**src/rtl/tdm_nco_sequencer.sv**
```systemverilog
// Time-division NCO sequencer: on each sample tick it sweeps every voice, one
// per clock, emitting that voice's table address and gate and advancing its phase.

module tdm_nco_voice #(
  parameter int ACC_W = 24
) (
  input  logic             sys_clk,
  input  logic             sys_rst_n,
  input  logic             acc_en,
  input  logic             ftw_we,
  input  logic [ACC_W-1:0] ftw_d,
  input  logic             gate_we,
  input  logic             gate_d,
  output logic [ACC_W-1:0] phase,
  output logic             gate
);
  logic [ACC_W-1:0] ftw;

  // Right-hand sides see the pre-edge ftw/gate, so a same-edge write only
  // affects later accumulations; a gate-off write wins over accumulation.
  always_ff @(posedge sys_clk or negedge sys_rst_n) begin
    if (!sys_rst_n) begin
      phase <= '0;
      ftw   <= '0;
      gate  <= 1'b0;
    end else begin
      if (ftw_we)  ftw  <= ftw_d;
      if (gate_we) gate <= gate_d;
      if (gate_we && !gate_d) phase <= '0;
      else if (acc_en)        phase <= gate ? phase + ftw : '0;
    end
  end
endmodule

module tdm_nco_sequencer #(
  parameter int VOICES      = 4,
  parameter int VOICES_BITS = 2,
  parameter int ACC_W       = 24,
  parameter int ADDR_W      = 8
) (
  input  logic                   sys_clk,
  input  logic                   sys_rst_n,
  input  logic                   sample_tick,
  input  logic                   ftw_wr_en,
  input  logic [VOICES_BITS-1:0] ftw_wr_voice,
  input  logic [ACC_W-1:0]       ftw_wr_data,
  input  logic                   gate_wr_en,
  input  logic [VOICES_BITS-1:0] gate_wr_voice,
  input  logic                   gate_wr_val,
  output logic [ADDR_W-1:0]      nco_addr_out,
  output logic                   is_chan_en,
  output logic [VOICES_BITS-1:0] channel_num,
  output logic                   busy,
  output logic                   sweep_done,
  output logic                   tick_overrun
);
  localparam logic [VOICES_BITS-1:0] LAST = VOICES_BITS'(VOICES - 1);

  typedef enum logic {IDLE, SWEEP} state_t;

  state_t                  state, state_nxt;
  logic [VOICES_BITS-1:0]  slot, slot_nxt;
  logic                    emit;

  logic [VOICES-1:0][ACC_W-1:0] phase_all;
  logic [VOICES-1:0]            gate_all;

  always_ff @(posedge sys_clk or negedge sys_rst_n) begin
    if (!sys_rst_n) begin
      state <= IDLE;
      slot  <= '0;
    end else begin
      state <= state_nxt;
      slot  <= slot_nxt;
    end
  end

  always_comb begin
    state_nxt = state;
    slot_nxt  = slot;
    emit      = 1'b0;
    case (state)
      IDLE: if (sample_tick) begin
        emit      = 1'b1;
        slot_nxt  = slot + VOICES_BITS'(1);
        state_nxt = (slot == LAST) ? IDLE : SWEEP;
      end
      SWEEP: begin
        emit      = 1'b1;
        slot_nxt  = slot + VOICES_BITS'(1);
        if (slot == LAST) state_nxt = IDLE;
      end
      default: state_nxt = IDLE;
    endcase
  end

  for (genvar i = 0; i < VOICES; i++) begin : g_voice
    tdm_nco_voice #(.ACC_W(ACC_W)) u_voice (
      .sys_clk   (sys_clk),
      .sys_rst_n (sys_rst_n),
      .acc_en    (emit && (slot == VOICES_BITS'(i))),
      .ftw_we    (ftw_wr_en && (ftw_wr_voice == VOICES_BITS'(i))),
      .ftw_d     (ftw_wr_data),
      .gate_we   (gate_wr_en && (gate_wr_voice == VOICES_BITS'(i))),
      .gate_d    (gate_wr_val),
      .phase     (phase_all[i]),
      .gate      (gate_all[i])
    );
  end

  assign busy = (state == SWEEP);

  // Address and channel hold their last value between sweeps.
  always_ff @(posedge sys_clk or negedge sys_rst_n) begin
    if (!sys_rst_n) begin
      nco_addr_out <= '0;
      is_chan_en   <= 1'b0;
      channel_num  <= '0;
      sweep_done   <= 1'b0;
      tick_overrun <= 1'b0;
    end else begin
      is_chan_en   <= emit && gate_all[slot];
      sweep_done   <= emit && (slot == LAST);
      tick_overrun <= sample_tick && (state == SWEEP);
      if (emit) begin
        nco_addr_out <= phase_all[slot][ACC_W-1 -: ADDR_W];
        channel_num  <= slot;
      end
    end
  end
endmodule

```
**config.mk**
```make
export PLATFORM = asap7
export DESIGN_NAME = tdm_nco_sequencer
export DESIGN_NICKNAME = d
export VERILOG_FILES = /design/src/rtl/tdm_nco_sequencer.sv
export SDC_FILE = /design/constraint.sdc
export NUM_CORES = 1
export LEC_CHECK = 0
export BUFFER_PORTS_ARGS = -buffer_cell BUFx2_ASAP7_75t_R
export CAP_MARGIN = 10
export CORE_MARGIN = 3
export CORE_UTILIZATION = 50
export CORNER = BC
export DETAILED_ROUTE_END_ITERATION = 16
export PLACE_DENSITY = 0.77
export SYNTH_ARGS = -nofsm -noshare
export SYNTH_HDL_FRONTEND = slang
export SYNTH_SLANG_ARGS = --single-unit
```
**constraint.sdc**
```tcl
# times in ps, capacitances in fF
create_clock -name sys_clk -period 590 [get_ports sys_clk]
set_input_delay 59 -clock sys_clk [delete_from_list [all_inputs] [get_ports sys_clk]]
set_output_delay 59 -clock sys_clk [all_outputs]
set_load 5 [all_outputs]
```
After elaboration in Yosys (flattened, before gate mapping). Index checks and enable logic that the tools add are counted.

Register bits: 212. Output and inout port bits: 14.

Add/sub/neg operators: 5. $lt $le $gt $ge: 1. Equal/unequal tests: 10. Muxes and demuxes: 23. Bitwise operators: 1. Reduce and logical (&&, ||, !) cells: 26.

Operators with widths (number): 2-to-1 mux 24 bit (13); adder 24 bit (4); binary-select mux 24 bit (select 2 bit) (1); logical AND 1 bit (18); equality test 2 bit (second input constant) (6); nonzero test 2 bit (4); equality test 2 x 1 -> 1 bit (second input constant) (3); logical NOT 2 bit (3); 2-to-1 mux 1 bit (4); one-hot mux 1 bit (2 select lines) (2); one-hot mux 2 bit (2 select lines) (1); less-than comparator 2 x 3 -> 1 bit (second input constant) (1); adder 2 x 1 -> 2 bit (second input constant) (1); binary-select mux 1 bit (select 2 bit) (1); 2-to-1 mux 2 bit (1); inequality test 2 bit (second input constant) (1); logical NOT 1 bit (1); inverter 1 bit (1).

Logic depth before layout (Yosys ltp). Gate-level depths: netlist (run 1).

Depth after elaboration: 5. Mapped depth: 10.

Cells and area by module. Synthesis (run 1) repeated with hierarchy kept, for this count alone.

Cells, all modules: 1873. Area total of the unflattened synthesis: 253.240 um^2.

Modules (own cells, without submodules): tdm_nco_voice (times used 4, cells each 438, area each 58.699 um^2, seq. area each 18.575 um^2); tdm_nco_sequencer (times used 1, cells each 121, area each 18.444 um^2, seq. area each 6.065 um^2).

Worst setup path before layout (run 1). No wires, ideal clock.

Path type: reg2reg. From: register g_voice[3].u_voice.ftw[0]. To: register g_voice[3].u_voice.phase[18]. Library setup time: 14.7 ps. Data arrival time: 255.5 ps. Required time: 575.3 ps. Slack: 319.8 ps. Stages on the path, launching flop included: 11. Cells stage by stage: DFFASRHQNx1 NOR2x1 FAx1 MAJx2 OA211x2 OR4x1 AO21x1 OA211x2 XNOR2x1 OAI21x1 OA21x2.

Cells in the longest elaborated chain, start to end: 4.

Ends and longest elaborated chain: start, declared (line 17) `logic [ACC_W-1:0] ftw;`; start signal, assigned (line 27) `if (ftw_we) ftw <= ftw_d;`; adder 24 bit (line 30) `else if (acc_en) phase <= gate ? phase + ftw : '0;`; 2-to-1 mux 24 bit (2 in series) (line 30); 2-to-1 mux 24 bit (line 29) `if (gate_we && !gate_d) phase <= '0;`; end signal, assigned (line 30); end, declared (line 14) `output logic [ACC_W-1:0] phase,`.

Every way passes these cells. The select of a mux whose other input is x is not followed. A chain may end at the register's enable or synchronous reset.

Worst setup path in the final report (run 1).
From: register slot[1]. To: register g_voice[2].u_voice.phase[12].

Cells in the longest elaborated chain, start to end: 3.

Ends and longest elaborated chain: start, declared (line 62) `logic [VOICES_BITS-1:0] slot, slot_nxt;`; start signal, assigned (line 74) `slot <= slot_nxt;`; equality test 2 bit (line 101) `.acc_en (emit && (slot == VOICES_BITS'(i))),`; logical AND 1 bit (line 101); nonzero test 2 bit (no source line); end signal, assigned (line 30); end, declared (line 14).

Every way passes these cells.

==> flow_metrics.env, run 1 <==
export IMPL_hold_viol=0
export IMPL_synth_most_common_cell="DFFASRHQNx1"
export IMPL_min_period_ps=387.0
export IMPL_root_buffer="BUFx8"
export IMPL_cts_resized=0
export IMPL_tns_ps=0
export IMPL_ir_worst_vdd_mv=4.089
export IMPL_fp_coreArea_um2=485.4
export IMPL_cts_sinks=212
export IMPL_synth_top_area_cell="DFFASRHQNx1"
export IMPL_drt_m2_wl_um=1863
export IMPL_synth_async_reset_ratio_pct=100.0
export IMPL_wl_per_cell_um=2.528
export IMPL_crit_chain="INVx1 -> AO21x1 -> NAND2x1 -> OA21x2 -> NOR2x1 -> AO21x1"
export IMPL_num_io_pins=48
export IMPL_swShare_pct=42.72
export IMPL_ys_types=44
export IMPL_intPower_mw=2.187
export IMPL_tightest_slew_ps=211.9
export IMPL_first_iter_violations=464
export IMPL_wl_m3_um=2804
export IMPL_syn_area_per_cell_um2=0.1360
export IMPL_fin_crit_sh_pct=65.59
export IMPL_r2r_cells=6
export IMPL_synth_top_cell_area_share_pct=32.54
export IMPL_clk_pin_slew_ps=13
export IMPL_portBuffers=47
export IMPL_fmax_mhz=2584
export IMPL_yosysWarnings=1
export IMPL_h_tree_depth=1
export IMPL_cts_tree="built"
export IMPL_critPathArrivalTime_ps=443
export IMPL_p_comb_share_pct=59.3
export IMPL_syn_inst=1816
export IMPL_final_setup_skew_ps=6.039
export IMPL_route_m4_wl_um=552
export IMPL_crit_type="reg -> reg"
export IMPL_die_area_um2=796.7
export IMPL_critPathMostFrequentCell="AO21x1"
export IMPL_cp_max_fo=22
export IMPL_post_cts_setup_buffers=0
export IMPL_antenna_cells=0
export IMPL_critPathMaxStageDelay_ps=118
export IMPL_hold_class="in -> async"
export IMPL_end_kind="flip-flop"
export IMPL_crit_buf_inv=1
export IMPL_preCtsSetupSlack_ps=214.6
export IMPL_finalSetupViolations=0
export IMPL_routed_wl_um=5398
export IMPL_drt_vias_per_instance=8.140
export IMPL_mappedNetlistArea_um2=247.0
export IMPL_route_detailed_drc=0
export IMPL_ant_nets=0
export IMPL_rrSetupSlack_ps=203
export IMPL_fp_dieH_um=28.23
export IMPL_status="completed"
export IMPL_grt_max_degree=85
export IMPL_clockPowerShare_pct=12.1
export IMPL_rsz0062_at_grt="no"
export IMPL_die_x_um=28.23
export IMPL_cellPowerDensity_nw_per_um2=14650
export IMPL_grt_first_pass_wirelength_um=8209
export IMPL_synthTopCellsByCount="DFFASRHQNx1, AO21x1, NOR2x1, BUFx2, INVx1"
export IMPL_cts_hold_buffers_added=0
export IMPL_place_gp_congestion=0.6316
export IMPL_ys_seq_elements=212
export IMPL_p_seq_share_pct=28.7
export IMPL_worst_ep_required_time_ps=646
export IMPL_dp_final_hpwl_um=3974
export IMPL_crit_path_start_kind="flip-flop"
export IMPL_nets=2003
export IMPL_r2r_start="slot[1]$_DFFE_PN0P_"
export IMPL_drt_pass1_iterations=5
export IMPL_vias=17380
export IMPL_rr_endpoint="g_voice[2].u_voice.phase[12]$_DFFE_PN0P_"
export IMPL_slew_violations=0
export IMPL_critical_path_slowest_cell="NAND2x1"
export IMPL_synth_ff_type="DFFASRHQNx1"
export IMPL_grt_pass1_vias=15250
export IMPL_syn_to_final_growth_pct=5.519
export IMPL_p_switching_mw=1.631
export IMPL_rows=81
export IMPL_drive_gt1_share_pct=32.34
export IMPL_initial_core_util_pct=50.89
export IMPL_cts_buffers=14
export IMPL_clockBufferDepth=3
export IMPL_maxCapViolations=0
export IMPL_track_usage_pct=7.831
export IMPL_grt_ovfl_total=0
export IMPL_max_slew_margin_pct=33.78
export IMPL_seq_area_frac_synth_pct=32.54
export IMPL_p_leak_nw=144.2
export IMPL_clk_latency_ps=65
export IMPL_critical_path_top_delay_family="compound AO/OA/AOI/OAI gates"
export IMPL_synth_area_leaders="DFFASRHQNx1, AO21x1, XOR2x2"
export IMPL_setup_ws_ps=203.0
==> area by class of cell <==
| type | count | area (µm²) |
|---|---|---|
| Clock buffer | 19 | 5.147 |
| Clock inverter | 5 | 0.6561 |
| Fill cell | 2340 | 224.8 |
| Inverter | 110 | 4.811 |
| Multi-Input combinational cell | 1359 | 151.4 |
| Sequential cell | 212 | 80.37 |
| Tap cell | 162 | 4.724 |
| Tie cell | 212 | 9.273 |
| Timing Repair Buffer | 56 | 4.301 |
==> flip-flops by register name, summed over array words and instances (netlist names) <==
name / flops
g_voice.u_voice.phase: 96
nco_addr_out: 8
tick_overrun: 1
g_voice.u_voice.gate: 4
is_chan_en: 1
g_voice.u_voice.ftw: 96
slot: 2
channel_num: 2
sweep_done: 1
busy: 1
==> logic make-up after synthesis <==
logic type,Yosys count,share of synthesized area [%]
AO/OA/AOI/OAI,572,26.26
adder cells (fa/ha/maj),58,3.199
flip-flops,212,32.54
XOR/XNOR,178,11.59
buffers and inverters,244,6.168
AND/OR/NAND/NOR,551,20.23
other,1,0.01771
==> power by group through the flow <==
stage	clock (mW)	sequential, mW	combinational, mW
2_1_floorplan	0	0.921	2.24
3_3_place_gp	0	1.09	2.21
3_5_place_dp	0	1.10	2.24
4_1_cts	0.462	1.09	2.25
5_1_grt	0.479	1.11	2.34
6_report	0.461	1.10	2.26
==> cells in the final DEF (no fill, tap or decap), types with 14 or more instances in the layout <==
master       count
OR2x2           63
NOR2x1         146
XNOR2x2         73
NAND2x1         97
AND4x1          33
DFFASRHQNx1    212
AO221x1         15
OA222x2         14
TIEHIx1        212
OR3x1           31
OA21x2         109
AOI21x1         26
INVx1          110
AND2x2          74
OA211x2         35
AO21x1         205
AOI211x1        19
MAJx2           54
BUFx2           47
AND3x1          66
XOR2x2         100
OR4x1           22
OAI21x1         87
==> routing by layer <==
layer | global-route usage (%) | vias up | share of wire [%]
M1 | - | 6346 | -
M2 | 17.61 | 9888 | 35
M3 | 17.07 | 1035 | 52
M4 | 1.247 | 110 | 10
M5 | 1.778 | 0 | 3.3
M6 | 0 | 0 | 0
M7 | 0 | - | 0
==> per-stage QoR <==
stage / util [%] / std cells / area, µm² / hold WS (ps) / power [mW]
after global placement: 52.50 / 2111 / 254.8 / 42.13 / 3.307
after CTS: 53.70 / 2135 / 260.6 / 11.59 / 3.802
after detailed placement: 52.50 / 2111 / 254.8 / 42.85 / 3.343
final: 53.70 / 2135 / 260.6 / 8.213 / 3.818
after global routing: 53.70 / 2135 / 260.6 / 10.37 / 3.931
after floorplan: - / 2027 / 256.2 / 38.04 / 3.156
==> worst max path at each step <==
stage / start / end / slack, ps / depth (start not counted)
floorplan: g_voice[3].u_voice.ftw[0]$_DFFE_PN0P_ / g_voice[3].u_voice.phase[18]$_DFFE_PN0P_ / 320 / 10
detailed placement: slot[0]$_DFFE_PN0P_ / g_voice[1].u_voice.phase[17]$_DFFE_PN0P_ / 215 / 7
CTS: slot[0]$_DFFE_PN0P_ / g_voice[1].u_voice.phase[17]$_DFFE_PN0P_ / 211 / 7
global placement: slot[1]$_DFFE_PN0P_ / g_voice[2].u_voice.phase[12]$_DFFE_PN0P_ / 220 / 6
finish: slot[1]$_DFFE_PN0P_ / g_voice[2].u_voice.phase[12]$_DFFE_PN0P_ / 203 / 6
global route: slot[0]$_DFFE_PN0P_ / g_voice[1].u_voice.phase[17]$_DFFE_PN0P_ / 193 / 7
Power figures use the tool's default switching activity.
==> run 2, diff against run 1 <==
==> constraint.sdc (replaced) <==
# times in ps, capacitances in fF
create_clock -name sys_clk -period 390 [get_ports sys_clk]
set_input_delay 39 -clock sys_clk [delete_from_list [all_inputs] [get_ports sys_clk]]
set_output_delay 39 -clock sys_clk [all_outputs]
set_load 5 [all_outputs]
==> run 2 against run 1 <==
Net effect: flip-flop and latch count stayed put; non-clock buffer count is 40 higher; wire length is 2.3% lower; combinational power is 52% higher; setup slack worse by 110 ps; final cell count is 1.8% higher; clock power is 43% higher.
==> flow_metrics.env, run 2 (synthesis results as in run 1) <==
export IMPL_critPathMaxStageDelay_ps=78
export IMPL_routed_wl_um=5275
export IMPL_cellPowerDensity_nw_per_um2=21760
export IMPL_swShare_pct=42.64
export IMPL_die_area_um2=796.7
export IMPL_grt_first_pass_wirelength_um=8139
export IMPL_fin_crit_sh_pct=76.74
export IMPL_r2r_cells=8
export IMPL_finalSetupViolations=0
export IMPL_post_cts_setup_buffers=0
export IMPL_initial_core_util_pct=50.89
export IMPL_crit_type="reg -> reg"
export IMPL_cts_sinks=212
export IMPL_clk_pin_slew_ps=13
export IMPL_first_iter_violations=395
export IMPL_slew_violations=0
export IMPL_portBuffers=47
export IMPL_p_seq_share_pct=28.7
export IMPL_cts_buffers=14
export IMPL_hold_viol=0
export IMPL_fp_dieH_um=28.23
export IMPL_tns_ps=0
export IMPL_drt_m2_wl_um=1883
export IMPL_clockPowerShare_pct=11.5
export IMPL_rr_endpoint="g_voice[3].u_voice.phase[23]$_DFFE_PN0P_"
export IMPL_place_gp_congestion=0.5977
export IMPL_end_kind="flip-flop"
export IMPL_crit_path_start_kind="flip-flop"
export IMPL_crit_chain="OR2x2 -> AO21x1 -> NAND2x1 -> NAND2x1 -> OR3x1 -> OA21x2 -> AOI21x1 -> AO31x2"
export IMPL_final_cell_mix="DFFASRHQNx1, TIEHIx1, AO21x1"
export IMPL_ant_nets=0
export IMPL_root_buffer="BUFx8"
export IMPL_p_comb_share_pct=59.8
export IMPL_drive_gt1_share_pct=33.62
export IMPL_reg_top3="g_voice.u_voice.ftw: 96 flops, g_voice.u_voice.phase: 96 flops, nco_addr_out: 8 flops"
export IMPL_route_m4_wl_um=532
export IMPL_min_period_ps=299.3
export IMPL_critPathArrivalTime_ps=348
export IMPL_clk_latency_ps=66
export IMPL_wl_per_cell_um=2.428
export IMPL_final_setup_skew_ps=6.725
export IMPL_fp_coreArea_um2=485.4
export IMPL_r2r_start="slot[1]$_DFFE_PN0P_"
export IMPL_h_tree_depth=1
export IMPL_die_x_um=28.23
export IMPL_maxCapViolations=0
export IMPL_critical_path_slowest_cell="DFFASRHQNx1"
export IMPL_grt_pass1_vias=15460
export IMPL_rsz0062_at_grt="no"
export IMPL_cp_max_fo=17
export IMPL_intPower_mw=3.291
export IMPL_nets=2043
export IMPL_num_io_pins=48
export IMPL_cts_tree="built"
export IMPL_wl_m3_um=2682
export IMPL_vias=17490
export IMPL_syn_to_final_growth_pct=6.747
export IMPL_grt_ovfl_total=0
export IMPL_critPathMostFrequentCell="NAND2x1"
export IMPL_filler_cell_count=2483
export IMPL_p_switching_mw=2.446
export IMPL_clockBufferDepth=3
export IMPL_ir_worst_vdd_mv=5.099
export IMPL_track_usage_pct=7.715
export IMPL_tightest_slew_ps=159.0
export IMPL_worst_ep_required_time_ps=439
export IMPL_p_leak_nw=146.4
export IMPL_hold_class="in -> async"
export IMPL_crit_end="g_voice[3].u_voice.phase[23]$_DFFE_PN0P_"
export IMPL_antenna_cells=0
export IMPL_dp_final_hpwl_um=3976
export IMPL_drt_vias_per_instance=8.050
export IMPL_grt_max_degree=66
export IMPL_max_slew_margin_pct=50.30
export IMPL_drt_pass1_iterations=4
export IMPL_fin_total_pwr_mw=5.737
export IMPL_crit_start="slot[1]$_DFFE_PN0P_"
export IMPL_fmax_mhz=3341
export IMPL_rows=81
export IMPL_status="completed"
export IMPL_route_detailed_drc=0
export IMPL_rrSetupSlack_ps=91
==> run 2: cell types whose count changed in the layout (fill, tap and decap cells not counted) <==
cell / before / now
BUFx12: 3 / 0
BUFx2: 47 / 75
BUFx3: 8 / 15
BUFx6f: 1 / 6
BUFx8: 3 / 6
CKINVDCx5p33: 0 / 1
CKINVDCx8: 1 / 0
INVx4: 3 / 1
==> run 2: repair_timing <==
action / 4_1_cts / 5_1_grt
hold buffers: 28 / 0
hold endpoints to repair: 107 / 0
resized for setup: 0 / 0
==> run 2: critical path, delay by kind of cell (launching register included) <==
kind	cells	cell delay, ps
AOI/OAI and AO/OA	4	72
DFF	1	78
and+or+nand+nor	4	127
==> run 2: per-stage QoR <==
stage / hold WS, ps / area (µm²) / util (%) / setup slack (ps) / cells
after floorplan: 22.10 / 256.2 / - / 119.8 / 2027
after global routing: 2.191 / 263.7 / 54.32 / 80.78 / 2173
after detailed placement: 40.97 / 256.2 / 52.78 / 98.47 / 2123
final: 3.992 / 263.7 / 54.32 / 90.72 / 2173
after CTS: 3.286 / 263.7 / 54.32 / 93.49 / 2173
after global placement: 40.80 / 256.2 / 52.78 / 101.9 / 2123
==> run 2: worst min-delay path by stage <==
stage	slack (ps)	start	to	cells after the start
after floorplan	22	sys_rst_n	busy$_DFF_PN0_	0
after global placement	41	g_voice[0].u_voice.phase[23]$_DFFE_PN0P_	g_voice[0].u_voice.phase[23]$_DFFE_PN0P_	1
after detailed placement	41	nco_addr_out[7]$_DFFE_PN0P_	nco_addr_out[7]$_DFFE_PN0P_	1
after CTS	3	sample_tick	tick_overrun$_DFF_PN0_	3
after global routing	2	sample_tick	tick_overrun$_DFF_PN0_	3
final	4	sys_rst_n	nco_addr_out[5]$_DFFE_PN0P_	2
==> run 2: area by class of cell <==
cell class	count	area [µm²]	share of cell area [%]
Tie cell	212	9.273	3.517
Multi-Input combinational cell	1359	151.4	57.40
Clock buffer	19	4.972	1.886
Timing Repair Buffer	96	7.684	2.914
Clock inverter	3	0.4811	0.1825
Tap cell	162	4.724	1.792
Inverter	110	4.811	1.825
Sequential cell	212	80.37	30.48
==> run 2: layer usage <==
| layer | GRT usage, % | share of wire (%) |
|---|---|---|
| M2 | 17.91 | 36 |
| M3 | 16.33 | 51 |
| M4 | 1.242 | 10 |
| M5 | 1.758 | 3.3 |
| M6 | 0 | 0 |
| M7 | 0 | 0 |
==> run 2: power by group through the flow <==
| stage | sequential [mW] | clock [mW] | combinational, mW |
|---|---|---|---|
| after floorplan | 1.39 | 0 | 3.38 |
| after global placement | 1.65 | 0 | 3.36 |
| after detailed placement | 1.66 | 0 | 3.40 |
| after CTS | 1.64 | 0.666 | 3.41 |
| after global routing | 1.67 | 0.691 | 3.56 |
| final | 1.65 | 0.661 | 3.43 |
==> run 3, diff against run 2 <==
--- a/config.mk
+++ b/config.mk
@@ -11,7 +11,7 @@
 export CORE_UTILIZATION = 50
 export CORNER = BC
 export DETAILED_ROUTE_END_ITERATION = 16
-export PLACE_DENSITY = 0.77
+export PLACE_DENSITY = 0.8
 export SYNTH_ARGS = -nofsm -noshare
 export SYNTH_HDL_FRONTEND = slang
 export SYNTH_SLANG_ARGS = --single-unit
==> constraint.sdc (replaced) <==
# times in ps, capacitances in fF
create_clock -name sys_clk -period 250 [get_ports sys_clk]
set_input_delay 25 -clock sys_clk [delete_from_list [all_inputs] [get_ports sys_clk]]
set_output_delay 25 -clock sys_clk [all_outputs]
set_load 5 [all_outputs]
==> run 3 against run 2 <==
Net effect: highest routed layer is now M6; critical path type unchanged; via count increased by 8.4%; combinational power is 95% higher; critical endpoint is now g_voice[1].u_voice.phase[10]$_DFFE_PN0P_; power increased by 73%; the run now ends with negative setup slack unresolved; fmax increased by 12%; clock-buffer cell count stayed put; largest power group unchanged.
==> flow_metrics.env, run 3 (synthesis results as in run 1) <==
export IMPL_status="finished with violations"
export IMPL_violations="negative setup slack"
export IMPL_final_setup_skew_ps=6.378
export IMPL_final_cell_mix="BUFx3, DFFASRHQNx1, TIEHIx1"
export IMPL_fmax_mhz=3732
export IMPL_routed_wl_um=5814
export IMPL_worst_ep_required_time_ps=298
export IMPL_max_slew_margin_pct=41.36
export IMPL_crit_buf_inv=1
export IMPL_dp_final_hpwl_um=4282
export IMPL_end_kind="flip-flop"
export IMPL_num_io_pins=48
export IMPL_cellPowerDensity_nw_per_um2=33950
export IMPL_p_comb_share_pct=67.5
export IMPL_p_switching_mw=4.075
export IMPL_clockBufferDepth=3
export IMPL_dp_cells=2352
export IMPL_syn_to_final_growth_pct=18.29
export IMPL_rsz0062_at_grt="yes"
export IMPL_cts_sinks=212
export IMPL_ant_nets=0
export IMPL_die_area_um2=796.7
export IMPL_drt_pass1_iterations=6
export IMPL_clockPowerShare_pct=10.6
export IMPL_finalSetupViolations=37
export IMPL_reg_top3="g_voice.u_voice.ftw: 96 flops, g_voice.u_voice.phase: 96 flops, nco_addr_out: 8 flops"
export IMPL_h_tree_depth=1
export IMPL_fin_area_um2=292.2
export IMPL_grt_max_degree=63
export IMPL_fin_total_pwr_mw=9.918
export IMPL_p_leak_nw=174.6
export IMPL_wl_per_cell_um=2.334
export IMPL_route_detailed_drc=0
export IMPL_crit_chain="INVx2 -> FAx1 -> MAJx2 -> OA211x2 -> OR2x2 -> OR4x1 -> OA211x2 -> XOR2x2 -> AND3x1 -> AO21x1"
export IMPL_slew_violations=0
export IMPL_critPathMaxStageDelay_ps=47
export IMPL_min_period_ps=268.0
export IMPL_fp_coreArea_um2=485.4
export IMPL_grt_ovfl_total=0
export IMPL_portBuffers=47
export IMPL_fin_cells=2491
export IMPL_first_iter_violations=478
export IMPL_tns_ps=-300.4
export IMPL_ir_worst_vdd_mv=11.18
export IMPL_clk_pin_slew_ps=17
export IMPL_crit_type="reg -> reg"
export IMPL_cts_buffers=14
export IMPL_tightest_slew_ps=187.6
export IMPL_track_usage_pct=8.475
export IMPL_vias=18960
export IMPL_cts_tree="built"
export IMPL_root_buffer="BUFx8"
export IMPL_antenna_cells=0
export IMPL_initial_core_util_pct=50.89
export IMPL_clk_latency_ps=65
export IMPL_grt_pass1_vias=17120
export IMPL_drt_vias_per_instance=7.613
export IMPL_drive_gt1_share_pct=43.37
export IMPL_post_route_util_pct=60.19
export IMPL_rows=81
export IMPL_cp_max_fo=2
export IMPL_p_seq_share_pct=21.9
export IMPL_setup_ws_ps=-17.96
export IMPL_die_x_um=28.23
export IMPL_nets=2360
export IMPL_hold_class="in -> reg"
export IMPL_holdWs_ps=1.077
export IMPL_swShare_pct=41.09
export IMPL_filler_cell_count=2351
export IMPL_critPathArrivalTime_ps=316
export IMPL_preCtsSetupSlack_ps=-21.88
export IMPL_crit_path_start_kind="flip-flop"
export IMPL_place_gp_congestion=0.5816
export IMPL_fin_crit_sh_pct=107.2
export IMPL_maxCapViolations=0
export IMPL_fp_dieH_um=28.23
export IMPL_critical_path_top_delay_family="compound AO/OA/AOI/OAI gates"
export IMPL_hold_viol=0
export IMPL_multi_input_area_um2=151.7
export IMPL_seqCellArea_um2=80.37
export IMPL_grt_first_pass_wirelength_um=8931
export IMPL_critical_path_slowest_cell="DFFASRHQNx1"
export IMPL_intPower_mw=5.843
export IMPL_placed_area_um2=276.9
export IMPL_final_common_cell="BUFx3"
export IMPL_critPathMostFrequentCell="OA211x2"
run 3: timing repair:
item                                    4_1_cts  5_1_grt
setup buffers                                28       28
hold buffers                                 63        0
pin swaps                                    62       57
cloned                                        0        0
endpoints found under the setup margin       45       50
gates resized for setup                       7        9
endpoints found under the hold margin       195        0
run 3: worst min-delay path: stages:
cell and delay, ps:
BUFx2 12, BUFx2 17, AND3x1 13, NOR2x1 6, NOR2x1 6
run 3: path summary, 6_finish.rpt:
kind                       slack (ps)                                startpoint                                        to  cells after the start
setup / recovery                  -18     g_voice[1].u_voice.ftw[1]$_DFFE_PN0P_  g_voice[1].u_voice.phase[10]$_DFFE_PN0P_                     10
hold / removal                      1                                gate_wr_en       g_voice[1].u_voice.gate$_DFFE_PN0P_                      5
setup reg to reg                  -18     g_voice[1].u_voice.ftw[1]$_DFFE_PN0P_  g_voice[1].u_voice.phase[10]$_DFFE_PN0P_                     10
hold reg to reg                    42  g_voice[0].u_voice.phase[23]$_DFFE_PN0P_  g_voice[0].u_voice.phase[23]$_DFFE_PN0P_                      1
max in group asynchronous         174                                 sys_rst_n   g_voice[2].u_voice.phase[7]$_DFFE_PN0P_                      4
min in group asynchronous           7                                 sys_rst_n  g_voice[1].u_voice.phase[13]$_DFFE_PN0P_                      4
run 3: area by class of cell:
type | count | share of cell area [%]
clock buffer | 19 | 1.702
clock inverter | 4 | 0.1946
inverter | 110 | 1.672
multi-input combinational | 1359 | 51.93
sequential | 212 | 27.51
tap | 162 | 1.617
tie | 212 | 3.174
timing repair buffer | 413 | 12.21
run 3: power by group through the flow:
| stage | registers (mW) | logic, mW | clock network, mW |
|---|---|---|---|
| 2_1_floorplan | 2.17 | 5.28 | 0 |
| 6_report | 2.17 | 6.69 | 1.05 |
| 4_1_cts | 2.17 | 6.55 | 1.06 |
| 3_5_place_dp | 2.20 | 6.41 | 0 |
| 3_3_place_gp | 2.19 | 6.32 | 0 |
| 5_1_grt | 2.20 | 6.91 | 1.09 |
run 3: layer usage:
metal	GRT usage, %	up-vias	wire length, µm
M7	0	-	0
M6	0	0	2
M5	1.480	2	132
M4	1.435	90	730
M3	18.63	1246	3025
M2	19.19	10570	1923
M1	-	7059	-
